**src/rtl/mem_ctrl_ram.sv**
```systemverilog
// mem_ctrl_ram: parametrised single-port synchronous RAM with a post-reset clear
// sequence, an IDLE ready flag, pipelined reads (latency 1 or 2) and error pulses.
module mem_ctrl_ram #(
  parameter int unsigned DATA_W   = 8,
  parameter int unsigned ADDR_W   = 4,
  parameter int unsigned DEPTH    = 16,
  parameter int unsigned READ_LAT = 1
) (
  input  logic              clk,
  input  logic              rst_n,
  input  logic              mem_read_ctrl,
  input  logic              mem_write_ctrl,
  input  logic [ADDR_W-1:0] mem_address,
  input  logic [DATA_W-1:0] mem_data_write,
  output logic              mem_ready,
  output logic [DATA_W-1:0] mem_data_read,
  output logic              mem_read_valid,
  output logic              mem_err,
  output logic              init_done
);

  typedef enum logic {ST_CLEAR, ST_IDLE} state_t;

  localparam logic [ADDR_W-1:0] LAST_ADDR = ADDR_W'(DEPTH - 1);
  localparam logic [ADDR_W:0]   DEPTH_LIM = (ADDR_W + 1)'(DEPTH);

  state_t            state;
  logic [ADDR_W-1:0] clr_cnt;
  logic [DATA_W-1:0] mem [DEPTH];

  logic              idle_c;
  logic              in_range_c;
  logic              rd_hit_c;
  logic              err_c;
  logic              we_c;
  logic [ADDR_W-1:0] we_addr_c;
  logic [DATA_W-1:0] we_data_c;
  logic [DATA_W-1:0] rd_data_c;
  logic              out_v_c;
  logic [DATA_W-1:0] out_d_c;

  // Request decode: clear writes take the port in CLEAR, requests only count in IDLE
  always_comb begin
    idle_c     = (state == ST_IDLE);
    in_range_c = ({1'b0, mem_address} < DEPTH_LIM);
    rd_hit_c   = idle_c & mem_read_ctrl & ~mem_write_ctrl;
    err_c      = idle_c & ((mem_read_ctrl & mem_write_ctrl) |
                           ((mem_read_ctrl | mem_write_ctrl) & ~in_range_c));
    we_c       = 1'b0;
    we_addr_c  = mem_address;
    we_data_c  = mem_data_write;
    rd_data_c  = '0;
    if (state == ST_CLEAR) begin
      we_c      = 1'b1;
      we_addr_c = clr_cnt;
      we_data_c = '0;
    end else if (mem_write_ctrl && in_range_c) begin
      we_c = 1'b1;
    end
    if (in_range_c) begin
      rd_data_c = mem[mem_address];
    end
  end

  // Storage array, deliberately without reset; contents come from the clear sequence
  always_ff @(posedge clk) begin
    if (we_c) begin
      mem[we_addr_c] <= we_data_c;
    end
  end

  // Optional extra read stage for READ_LAT == 2
  generate
    if (READ_LAT == 2) begin : g_lat2
      logic              p_v;
      logic [DATA_W-1:0] p_d;
      // Intermediate read stage, flushed by reset
      always_ff @(posedge clk or negedge rst_n) begin
        if (!rst_n) begin
          p_v <= 1'b0;
          p_d <= '0;
        end else begin
          p_v <= rd_hit_c;
          if (rd_hit_c) begin
            p_d <= rd_data_c;
          end
        end
      end
      assign out_v_c = p_v;
      assign out_d_c = p_d;
    end else begin : g_lat1
      assign out_v_c = rd_hit_c;
      assign out_d_c = rd_data_c;
    end
  endgenerate

  // Control FSM (CLEAR -> IDLE) with registered outputs
  always_ff @(posedge clk or negedge rst_n) begin
    if (!rst_n) begin
      state          <= ST_CLEAR;
      clr_cnt        <= '0;
      mem_ready      <= 1'b0;
      init_done      <= 1'b0;
      mem_read_valid <= 1'b0;
      mem_data_read  <= '0;
      mem_err        <= 1'b0;
    end else begin
      mem_read_valid <= out_v_c;
      mem_err        <= err_c;
      if (out_v_c) begin
        mem_data_read <= out_d_c;
      end
      case (state)
        ST_CLEAR: begin
          if (clr_cnt == LAST_ADDR) begin
            state     <= ST_IDLE;
            mem_ready <= 1'b1;
            init_done <= 1'b1;
          end else begin
            clr_cnt <= clr_cnt + ADDR_W'(1);
          end
        end
        default: begin
          state     <= ST_IDLE;
          mem_ready <= 1'b1;
        end
      endcase
    end
  end

endmodule

```
**config.mk**
```make
export PLATFORM = asap7
export DESIGN_NAME = mem_ctrl_ram
export DESIGN_NICKNAME = d
export VERILOG_FILES = /design/src/rtl/mem_ctrl_ram.sv
export SDC_FILE = /design/constraint.sdc
export NUM_CORES = 1
export LEC_CHECK = 0
export ABC_CLOCK_PERIOD_IN_PS = 350
export BUFFER_PORTS_ARGS = -buffer_cell BUFx2_ASAP7_75t_R
export CAP_MARGIN = 10
export CORE_UTILIZATION = 40
export CORNER = BC
export CTS_CLUSTER_SIZE = 40
export DETAILED_ROUTE_END_ITERATION = 8
export HOLD_SLACK_MARGIN = 8.0
export PLACE_DENSITY_LB_ADDON = 0.25
export SLEW_MARGIN = 20
export SYNTH_ARGS = -nofsm -noshare
export SYNTH_HDL_FRONTEND = slang
export SYNTH_SLANG_ARGS = --single-unit
```
**constraint.sdc**
```tcl
# times in ps, capacitances in fF
create_clock -name clk -period 350 [get_ports clk]
set_input_delay 35 -clock clk [delete_from_list [all_inputs] [get_ports clk]]
set_output_delay 35 -clock clk [all_outputs]
set_load 1 [all_outputs]
```
==> results.md, run 1 <==
* Worst slew pin tran at 161 ps
* Clk sinks at 145
* Share of cells above drive strength 1 at 0.335
* M4 Use GR at 0.0200
* M3 wire len at 1100 um
* CP Capture Type: register
* Final Slew Violations at 0
* IO Port Bufs at 27
* Total power at 1960 uW
* Slowest stage delay, CP at 74 ps
* Req. time, crit path at 403 ps
* Max Root-Sink Buffers at 2
* Clk pin slew, worst setup/hold paths at 12 ps
* Largest net degree at the start of global routing at 66
* Routed M2 length at 917 um
* GRT Util Overall at 0.0832
* Seq cells post-synth at 145
* Crit path kind: register to register
* Syn. warnings at 1
* Total core area at 248 sq um
* IO Count at 28
* Internal power of the cells at 1440 uW
* Grt ovf at 0
* Max Cap Viol at 0
* Rows at 58
* Residual DRC at 0
* Antenna viol nets, final at 0
* GR peak layer: M2
* Final std cells w/o fill at 923
* Period utilization at 0.811
* WHS at 12.1 ps
* GR M2 Demand/Resource at 0.197
* Hold Path Class: primary input to register
* Routability congestion estimate from global placement at 0.566
* Most used flip-flop cell after synthesis: DFFHQNx1
* Placed Cells incl. Taps at 876
* Vias in the first global route at 6285
* Setup TNS at 0 ps
* First-pass GRT wire length at 3370 um
* Die height at 17.9 um
* Power per standard cell area at 18100 nW/um^2
* 1st-iter DRT viols at 174
* Net Sw Power at 511 uW
* Antenna cell count at 0
* Min cycle time layout at 284 ps
* Worst vdd rail ir drop at 9210 uV
* Final setup viols at 0
* CP Cell Sequence: INVx2, AO32x1, OAI21x1, NAND2x1, OA21x2
* Sw Share at 0.261
* Pre-Repair DR Iteration Count at 4
* Die area at 320 sq um
* Cell variety after synth at 36
* Root Buffer: BUFx4
* Synth-to-Final Area Change at 7.02%
* Slowest CP cell: DFFASRHQNx1
* Cells resized by post-CTS repair at 0
* Crit-path max FO at 16
* M4 wire length at 139 um
* Sequential share of the synthesized area at 0.434
* Setup Fix Bufs, Post-CTS at 0
* CP Launch Type: register
* Worst Skew at 3.72 ps
* Leakage at 0.0653 uW
* Hpwl dp at 1480 um
* Final nets at 810
* Async S/R FF share, synth at 0.117
* Fin util at 0.436
* Die width at 17.9 um
* Post-Synthesis Cells at 768
* Hold Vio Cnt, Final at 0
* CTS Hold Bufs at 15
* Status: finished, final reports clean
* Sequential power share at 0.468
* Clock Latency Late Sink at 63 ps
* Num CTS Buffers at 17
* Slew headroom at 0.497
* CTS tree: done
* Via/cell ratio at 7.65
* Most common cell after layout, fill and taps aside: NAND2x1
* Commonest non-fill, non-tap cells in the layout: NAND2x1, DFFHQNx1, OA21x2, INVx1, AO21x1
* Starting Density at 0.407
* Total number of vias at 7059
* Avg Cell Area, Syn at 0.131 sq um
* WP data arrival at 337 ps
* Part of the power in the clock network at 0.329
* Max Fclk at 3520 MHz
* Cell Area, Synth at 101 sq um
* # H-tree levels at 4
* Wire per inst at 2.38 um
* Comb pwr share at 0.203
* WL final at 2190 um
* M3 GRT Util at 0.171
* RSZ-0062 raised after global routing: no
through the flow:
stage	setup WS, ps	cell area [sq um]
2_1_floorplan	153	102
3_3_place_gp	71.2	102
3_5_place_dp	67.2	102
4_1_cts	70.4	108
5_1_grt	59.2	108
6_report	66.0	108
cells by family (layout without fill, tap and decap cells):
family / after synthesis / count (layout) / synth area share
AND/OR/NAND/NOR: 263 / 263 / 0.236
AO/OA/AOI/OAI: 233 / 233 / 0.241
other: 1 / 17 / 0.000434
buffers and inverters: 126 / 149 / 0.0893
flip-flops: 145 / 145 / 0.434
area by class of cell:
class | instances | area, sq um
clock buffer | 25 | 4.80
clock inverter | 7 | 0.539
fill | 1221 | 140
inverter | 70 | 3.18
multi-input combinational | 496 | 48.1
sequential | 145 | 43.8
tap | 116 | 3.38
tie | 17 | 0.744
timing repair buffer | 47 | 3.50
cells in the mapped netlist, types with 6 or more instances:
library cell    n  area share
AND2x2         24       0.021
AND3x1         35       0.030
AND4x1         11       0.011
AO21x1         62       0.054
AO32x1          7      0.0081
BUFx2          22       0.016
BUFx3          15       0.013
BUFx6f         14       0.020
DFFASRHQNx1    17       0.064
DFFHQNx1      128        0.37
INVx1          65       0.028
NAND2x1       157        0.14
NOR2x1          6      0.0052
OA211x2        54       0.062
OA21x2         87       0.088
OAI21x1        11       0.013
OR2x2           7      0.0061
OR4x1           6      0.0061
flip-flops by register name (all words and copies together) (netlist names):
| name | count |
|---|---|
| init_done | 1 |
| mem | 128 |
| mem_read_valid | 1 |
| mem_err | 1 |
| clr_cnt | 4 |
| idle_c | 1 |
| mem_data_read | 8 |
| mem_ready | 1 |
final timing paths:
| path | start | to | slack [ps] | cells after the start |
|---|---|---|---|---|
| max reg2reg | idle_c$_DFF_PN0_ | mem[5][5]$_DFFE_PP_ | 66 | 5 |
| max | idle_c$_DFF_PN0_ | mem[5][5]$_DFFE_PP_ | 66 | 5 |
| max in group asynchronous | rst_n | clr_cnt[3]$_DFFE_PN0P_ | 317 | 4 |
| min in group asynchronous | rst_n | mem_read_valid$_DFF_PN0_ | 15 | 4 |
| min | mem_data_write[4] | mem[12][4]$_DFFE_PP_ | 12 | 4 |
| min reg2reg | mem[8][4]$_DFFE_PP_ | mem[8][4]$_DFFE_PP_ | 38 | 1 |
worst max-delay path: cells and delay by family, from the launching register on:
kind / cells / cell delay [ps]
AO/OA/AOI/OAI: 3 / 138
AND/OR/NAND/NOR: 1 / 20
buffers and inverters: 1 / 36
flip-flops: 1 / 74
power by group through the flow:
stage	logic, uW	registers (uW)	clock network [uW]
floorplan	358	923	0
global route	416	921	669
global placement	386	931	0
CTS	396	915	649
finish	397	914	644
detailed placement	390	932	0
per-layer routing:
layer,part of all wire,vias up
M7,0,-
M6,0,0
M5,0.018,0
M4,0.063,49
M3,0.50,380
M2,0.42,3998
M1,-,2632
Note: power is estimated with default switching activity, not from simulation.
==> run 2, diff against run 1 <==
--- a/config.mk
+++ b/config.mk
@@ -5,7 +5,7 @@
 export SDC_FILE = /design/constraint.sdc
 export NUM_CORES = 1
 export LEC_CHECK = 0
-export ABC_CLOCK_PERIOD_IN_PS = 350
+export ABC_CLOCK_PERIOD_IN_PS = 240
 export BUFFER_PORTS_ARGS = -buffer_cell BUFx2_ASAP7_75t_R
 export CAP_MARGIN = 10
 export CORE_UTILIZATION = 40
==> constraint.sdc (replaced) <==
# times in ps, capacitances in fF
create_clock -name clk -period 240 [get_ports clk]
set_input_delay 24 -clock clk [delete_from_list [all_inputs] [get_ports clk]]
set_output_delay 24 -clock clk [all_outputs]
set_load 1 [all_outputs]
==> results.md, run 2 (synthesis gave the netlist of run 1 again) <==
* Critical R2R Launch: idle_c$_DFF_PN0_ (unchanged)
* Reg with most FFs: mem (unchanged)
* Total number of vias at 6884 (was 7059)
* WP data arrival at 278 ps (was 337 ps)
* Die height at 17.9 um (unchanged)
* Max Fclk at 4440 MHz (was 3520 MHz)
* Final nets at 830 (was 810)
* Period utilization at 0.938 (was 0.811)
* Setup Fix Bufs, Post-CTS at 0 (unchanged)
* Worst slew pin tran at 116 ps (was 161 ps)
* CP Cell Sequence: BUFx3, NOR2x1, AO32x2, NAND2x1, OA21x2 (was INVx2, AO32x1, OAI21x1, NAND2x1, OA21x2)
* Placed Area at 103 sq um (was 102 sq um)
* M3 wire len at 1070 um (was 1100 um)
* Levels on crit path at 5 (unchanged)
* Antenna viol nets, final at 0 (unchanged)
* Clock Latency Late Sink at 63 ps (about the same)
* R2R depth at 5 (unchanged)
* IO Port Bufs at 27 (unchanged)
* Leakage at 0.0680 uW (was 0.0653 uW)
* Routability congestion estimate from global placement at 0.593 (was 0.566)
* Req. time, crit path at 293 ps (was 403 ps)
* Setup TNS at 0 ps (unchanged)
* Cells resized by post-CTS repair at 0 (unchanged)
* IO Count at 28 (unchanged)
* Slew headroom at 0.638 (was 0.497)
* Final std cells w/o fill at 943 (was 923)
* Max Root-Sink Buffers at 2 (unchanged)
* Worst vdd rail ir drop at 7260 uV (was 9210 uV)
* Hold Vio Cnt, Final at 0 (unchanged)
* Clk sinks at 145 (unchanged)
* RSZ-0062 raised after global routing: no (unchanged)
* Net Sw Power at 746 uW (was 511 uW)
* Sequential power share at 0.458 (was 0.468)
* Die width at 17.9 um (unchanged)
* CP Launch Type: register (unchanged)
* Crit-path max FO at 14 (was 16)
* M4 wire length at 149 um (was 139 um)
* Crit path kind: register to register (unchanged)
* Root Buffer: BUFx4 (unchanged)
* Max Cap Viol at 0 (unchanged)
* Top delay family on crit path: compound AO/OA/AOI/OAI gates (unchanged)
* CP Capture Type: register (unchanged)
* Hpwl dp at 1480 um (about the same)
* Status: finished, final reports clean (unchanged)
* Part of the power in the clock network at 0.341 (was 0.329)
* WHS at 9.98 ps (was 12.1 ps)
* Slowest CP cell: DFFASRHQNx1 (unchanged)
* Max FFs per register at 128 (unchanged)
* Via/cell ratio at 7.30 (was 7.65)
* Sw Share at 0.256 (was 0.261)
* Share of cells above drive strength 1 at 0.351 (was 0.335)
* Synth-to-Final Area Change at 9.29% (was 7.02%)
* Antenna cell count at 0 (unchanged)
* Total core area at 248 sq um (unchanged)
* R2R Path End: mem[2][0]$_DFFE_PP_ (was mem[5][5]$_DFFE_PP_)
* Worst Skew at 3.88 ps (was 3.72 ps)
* Vias in the first global route at 6255 (was 6285)
* Power per standard cell area at 26400 nW/um^2 (was 18100 nW/um^2)
* Die area at 320 sq um (unchanged)
* CP endpoint: mem[2][0]$_DFFE_PP_ (was mem[5][5]$_DFFE_PP_)
* 1st-iter DRT viols at 165 (was 174)
* CTS tree: done (unchanged)
* Hold Path Class: primary input to register (unchanged)
* Clk pin slew, worst setup/hold paths at 13 ps (was 12 ps)
* First-pass GRT wire length at 3310 um (was 3370 um)
* Min cycle time layout at 225 ps (was 284 ps)
* Internal power of the cells at 2160 uW (was 1440 uW)
* Routed M2 length at 885 um (was 917 um)
* Total power at 2910 uW (was 1960 uW)
* CP startpoint: idle_c$_DFF_PN0_ (unchanged)
* # H-tree levels at 4 (unchanged)
* Commonest non-fill, non-tap cells in the layout: NAND2x1, DFFHQNx1, OA21x2, INVx1, AO21x1 (unchanged)
* Buf/Inv on CP at 1 (unchanged)
* GRT Util Overall at 0.0820 (was 0.0832)
* Slowest stage delay, CP at 56 ps (was 74 ps)
* Residual DRC at 0 (unchanged)
* WL final at 2140 um (was 2190 um)
* Top Registers: mem x128, mem_data_read x8, clr_cnt x4 (unchanged)
* Final setup viols at 0 (unchanged)
* Placed Cells incl. Taps at 891 (was 876)
* Pre-Repair DR Iteration Count at 4 (unchanged)
* Num CTS Buffers at 17 (unchanged)
* Post-route cell area at 110 sq um (was 108 sq um)
* Comb pwr share at 0.201 (was 0.203)
* Most common cell after layout, fill and taps aside: NAND2x1 (unchanged)
* Grt ovf at 0 (unchanged)
* Final Slew Violations at 0 (unchanged)
* Largest net degree at the start of global routing at 41 (was 66)
* R2R Setup Slk at 15 ps (was 66 ps)
* Rows at 58 (unchanged)
* Wire per inst at 2.27 um (was 2.38 um)
* Starting Density at 0.407 (unchanged)
-- run 2: changes by cell type in the layout (fill, tap and decap cells not counted), sizes merged --
cell / previous run / this run
BUF: 72 / 94
INV: 77 / 75
-- run 2: stage by stage --
step                worst slack [ps]  utilization
floorplan                       43.3            -
global placement                19.3        0.416
detailed placement              15.1        0.416
CTS                             18.7        0.445
global route                    9.46        0.445
finish                          14.8        0.445
-- run 2: area by class of cell --
| type | count | area (sq um) |
|---|---|---|
| Inverter | 70 | 3.18 |
| Clock buffer | 27 | 5.32 |
| Tap cell | 116 | 3.38 |
| Clock inverter | 5 | 0.394 |
| Multi-Input combinational cell | 496 | 48.1 |
| Fill cell | 1201 | 138 |
| Tie cell | 17 | 0.744 |
| Sequential cell | 145 | 43.8 |
| Timing Repair Buffer | 67 | 5.41 |
-- run 2: worst reg2reg max path, stage by stage, from the launching register on --
cell	delay [ps]
DFFASRHQNx1	56
BUFx3	26
NOR2x1	12
AO32x2	46
NAND2x1	50
OA21x2	27
-- run 2: power groups by stage --
stage	clock network, uW	logic [uW]	registers, uW
floorplan	0	523	1350
global placement	0	570	1360
detailed placement	0	575	1360
CTS	998	585	1330
global route	1030	613	1340
finish	993	585	1330
-- run 2: how the worst min path moves through the flow --
stage / cells past startpoint / start / end
2_1_floorplan: 0 / rst_n / clr_cnt[0]$_DFFE_PN0P_
3_3_place_gp: 1 / rst_n / mem_err$_DFF_PN0_
3_5_place_dp: 1 / rst_n / mem_err$_DFF_PN0_
4_1_cts: 3 / mem_data_write[2] / mem[13][2]$_DFFE_PP_
5_1_grt: 3 / mem_data_write[2] / mem[15][2]$_DFFE_PP_
6_report: 3 / mem_data_write[2] / mem[15][2]$_DFFE_PP_
-- run 2: metal layers --
layer | vias up | track usage | part of all wire
M7 | - | 0 | 0
M6 | 0 | 0 | 0
M5 | 0 | 0.0174 | 0.017
M4 | 39 | 0.0205 | 0.070
M3 | 343 | 0.166 | 0.50
M2 | 3830 | 0.196 | 0.41
M1 | 2672 | - | -
-- run 2: what timing repair did --
action	4_1_cts	5_1_grt
endpoints found under the setup margin	0	0
hold buffers	19	1
endpoints found under the hold margin	34	2
==> run 3, diff against run 2 <==
--- a/config.mk
+++ b/config.mk
@@ -5,7 +5,7 @@
 export SDC_FILE = /design/constraint.sdc
 export NUM_CORES = 1
 export LEC_CHECK = 0
-export ABC_CLOCK_PERIOD_IN_PS = 240
+export ABC_CLOCK_PERIOD_IN_PS = 285
 export BUFFER_PORTS_ARGS = -buffer_cell BUFx2_ASAP7_75t_R
 export CAP_MARGIN = 10
 export CORE_UTILIZATION = 40
@@ -14,7 +14,7 @@
 export DETAILED_ROUTE_END_ITERATION = 8
 export HOLD_SLACK_MARGIN = 8.0
 export PLACE_DENSITY_LB_ADDON = 0.25
-export SLEW_MARGIN = 20
+export SLEW_MARGIN = 10
 export SYNTH_ARGS = -nofsm -noshare
 export SYNTH_HDL_FRONTEND = slang
 export SYNTH_SLANG_ARGS = --single-unit
==> constraint.sdc (replaced) <==
# times in ps, capacitances in fF
create_clock -name clk -period 285 [get_ports clk]
set_input_delay 28.5 -clock clk [delete_from_list [all_inputs] [get_ports clk]]
set_output_delay 28.5 -clock clk [all_outputs]
set_load 1 [all_outputs]
==> results.md, run 3 (synthesis gave the netlist of run 1 again) <==
* Residual DRC at 0 (unchanged)
* Status: finished, final reports clean (unchanged)
* Synth-to-Final Area Change at 8.44% (was 9.29%)
* Largest net degree at the start of global routing at 43 (was 41)
* Starting Density at 0.407 (unchanged)
* Setup Fix Bufs, Post-CTS at 0 (unchanged)
* Post-place setup slack at 40.4 ps (was 15.1 ps)
* Part of the power in the clock network at 0.342 (was 0.341)
* Slowest CP cell: DFFASRHQNx1 (unchanged)
* Most common cell after layout, fill and taps aside: NAND2x1 (unchanged)
* Net Sw Power at 625 uW (was 746 uW)
* 1st-iter DRT viols at 159 (was 165)
* Leakage at 0.0667 uW (was 0.0680 uW)
* CP Capture Type: register (unchanged)
* Antenna cell count at 0 (unchanged)
* Comb pwr share at 0.200 (was 0.201)
* Commonest non-fill, non-tap cells in the layout: NAND2x1, DFFHQNx1, OA21x2, INVx1, AO21x1 (unchanged)
* Die area at 320 sq um (unchanged)
* Layout fillers at 1201 (unchanged)
* Placed Area at 102 sq um (was 103 sq um)
* Share of cells above drive strength 1 at 0.344 (was 0.351)
* Die height at 17.9 um (unchanged)
* Clk pin slew, worst setup/hold paths at 12 ps (was 13 ps)
* Hold Vio Cnt, Final at 0 (unchanged)
* Final nets at 821 (was 830)
* Max FFs per register at 128 (unchanged)
* Grt ovf at 0 (unchanged)
* Crit path kind: register to register (unchanged)
* CP Cell Sequence: INVx2, BUFx3, AND4x2, OAI21x1, NAND2x1, OA21x2 (was BUFx3, NOR2x1, AO32x2, NAND2x1, OA21x2)
* Slew headroom at 0.650 (was 0.638)
* Worst vdd rail ir drop at 5770 uV (was 7260 uV)
* GRT Util Overall at 0.0835 (was 0.0820)
* Wire per inst at 2.34 um (was 2.27 um)
* Reg with most FFs: mem (unchanged)
* Total number of vias at 6976 (was 6884)
* Final setup viols at 0 (unchanged)
* Sequential power share at 0.458 (about the same)
* First-pass GRT wire length at 3390 um (was 3310 um)
* Multi-input gate area at 48.1 sq um (unchanged)
* Internal power of the cells at 1830 uW (was 2160 uW)
* Num CTS Buffers at 17 (unchanged)
* WL final at 2180 um (was 2140 um)
* Hpwl dp at 1490 um (was 1480 um)
* Rows at 58 (unchanged)
* Routability congestion estimate from global placement at 0.577 (was 0.593)
* Worst slew pin tran at 112 ps (was 116 ps)
* Hold Path Class: primary input to register (unchanged)
* WP data arrival at 296 ps (was 278 ps)
* Register area at 43.8 sq um (unchanged)
* Final Slew Violations at 0 (unchanged)
* Clk sinks at 145 (unchanged)
* Clock Latency Late Sink at 63 ps (about the same)
* # H-tree levels at 4 (unchanged)
* Buf/Inv on CP at 2 (was 1)
* Req. time, crit path at 339 ps (was 293 ps)
* Cells resized by post-CTS repair at 0 (unchanged)
* Total core area at 248 sq um (unchanged)
* Max Fclk at 4120 MHz (was 4440 MHz)
* IO Port Bufs at 27 (unchanged)
* Crit-path max FO at 16 (was 14)
* Setup TNS at 0 ps (unchanged)
* Max Cap Viol at 0 (unchanged)
* Sw Share at 0.255 (was 0.256)
* Min cycle time layout at 242 ps (was 225 ps)
* Via/cell ratio at 7.47 (was 7.30)
* CP Launch Type: register (unchanged)
* Vias in the first global route at 6402 (was 6255)
* CTS Hold Bufs at 19 (unchanged)
* Worst Skew at 4.07 ps (was 3.88 ps)
* Max Root-Sink Buffers at 2 (unchanged)
* Die width at 17.9 um (unchanged)
* Post-route cell area at 109 sq um (was 110 sq um)
* Antenna viol nets, final at 0 (unchanged)
* Period utilization at 0.851 (was 0.938)
* IO Count at 28 (unchanged)
* RSZ-0062 raised after global routing: no (unchanged)
* Top Registers: mem x128, mem_data_read x8, clr_cnt x4 (unchanged)
* Fin worst setup slack at 42.6 ps (was 14.8 ps)
* Pre-Repair DR Iteration Count at 4 (unchanged)
* CTS tree: done (unchanged)
* Power per standard cell area at 22400 nW/um^2 (was 26400 nW/um^2)
* Root Buffer: BUFx4 (unchanged)
* Top delay family on crit path: flip-flops (was compound AO/OA/AOI/OAI gates)
* Slowest stage delay, CP at 74 ps (was 56 ps)
run 3: tightest hold or removal path, delay by kind of cell:
| kind | cells | cell delay (ps) |
|---|---|---|
| buffers and inverters | 3 | 36 |
| AND/OR/NAND/NOR | 1 | 11 |
| AO/OA/AOI/OAI | 1 | 13 |
run 3: power groups by stage:
stage | logic [uW] | registers [uW] | clock network [uW]
after floorplan | 440 | 1130 | 0
after global placement | 477 | 1140 | 0
after detailed placement | 481 | 1140 | 0
after CTS | 490 | 1130 | 843
after global routing | 515 | 1130 | 866
final | 491 | 1120 | 838
run 3: layout make-up:
cell class,count,area share
clock buffer,27,0.0489
tap,116,0.0309
inverter,70,0.0291
sequential,145,0.400
clock inverter,5,0.00360
timing repair buffer,58,0.0413
multi-input combinational,496,0.439
tie,17,0.00680
run 3: path summary, 6_finish.rpt:
check	from	end	slack [ps]	depth (start not counted)
worst max-delay path	idle_c$_DFF_PN0_	mem[1][7]$_DFFE_PP_	43	6
worst min-delay path	mem_data_write[1]	mem[12][1]$_DFFE_PP_	16	5
worst max register to register	idle_c$_DFF_PN0_	mem[1][7]$_DFFE_PP_	43	6
worst min register to register	mem[8][4]$_DFFE_PP_	mem[8][4]$_DFFE_PP_	39	1
max in group asynchronous	rst_n	init_done$_DFFE_PN0P_	244	5
min in group asynchronous	rst_n	clr_cnt[0]$_DFFE_PN0P_	19	5
run 3: metrics by stage:
stage | power, uW | instances | utilization | hold WS, ps
6_report | 2450 | 934 | 0.442 | 15.5
5_1_grt | 2510 | 934 | 0.442 | 12.7
4_1_cts | 2460 | 934 | 0.442 | 12.8
3_5_place_dp | 1630 | 883 | 0.413 | 38.3
3_3_place_gp | 1620 | 883 | 0.413 | 37.5
2_1_floorplan | 1570 | 784 | - | 11.6
run 3: metal layers:
| layer | global-route usage | routed length (um) | up-vias | part of all wire |
|---|---|---|---|---|
| M7 | 0 | 0 | - | 0 |
| M6 | 0 | 0 | 0 | 0 |
| M5 | 0.0240 | 62 | 0 | 0.028 |
| M4 | 0.0177 | 168 | 52 | 0.077 |
| M3 | 0.164 | 1050 | 398 | 0.48 |
| M2 | 0.203 | 898 | 3872 | 0.41 |
| M1 | - | - | 2654 | - |
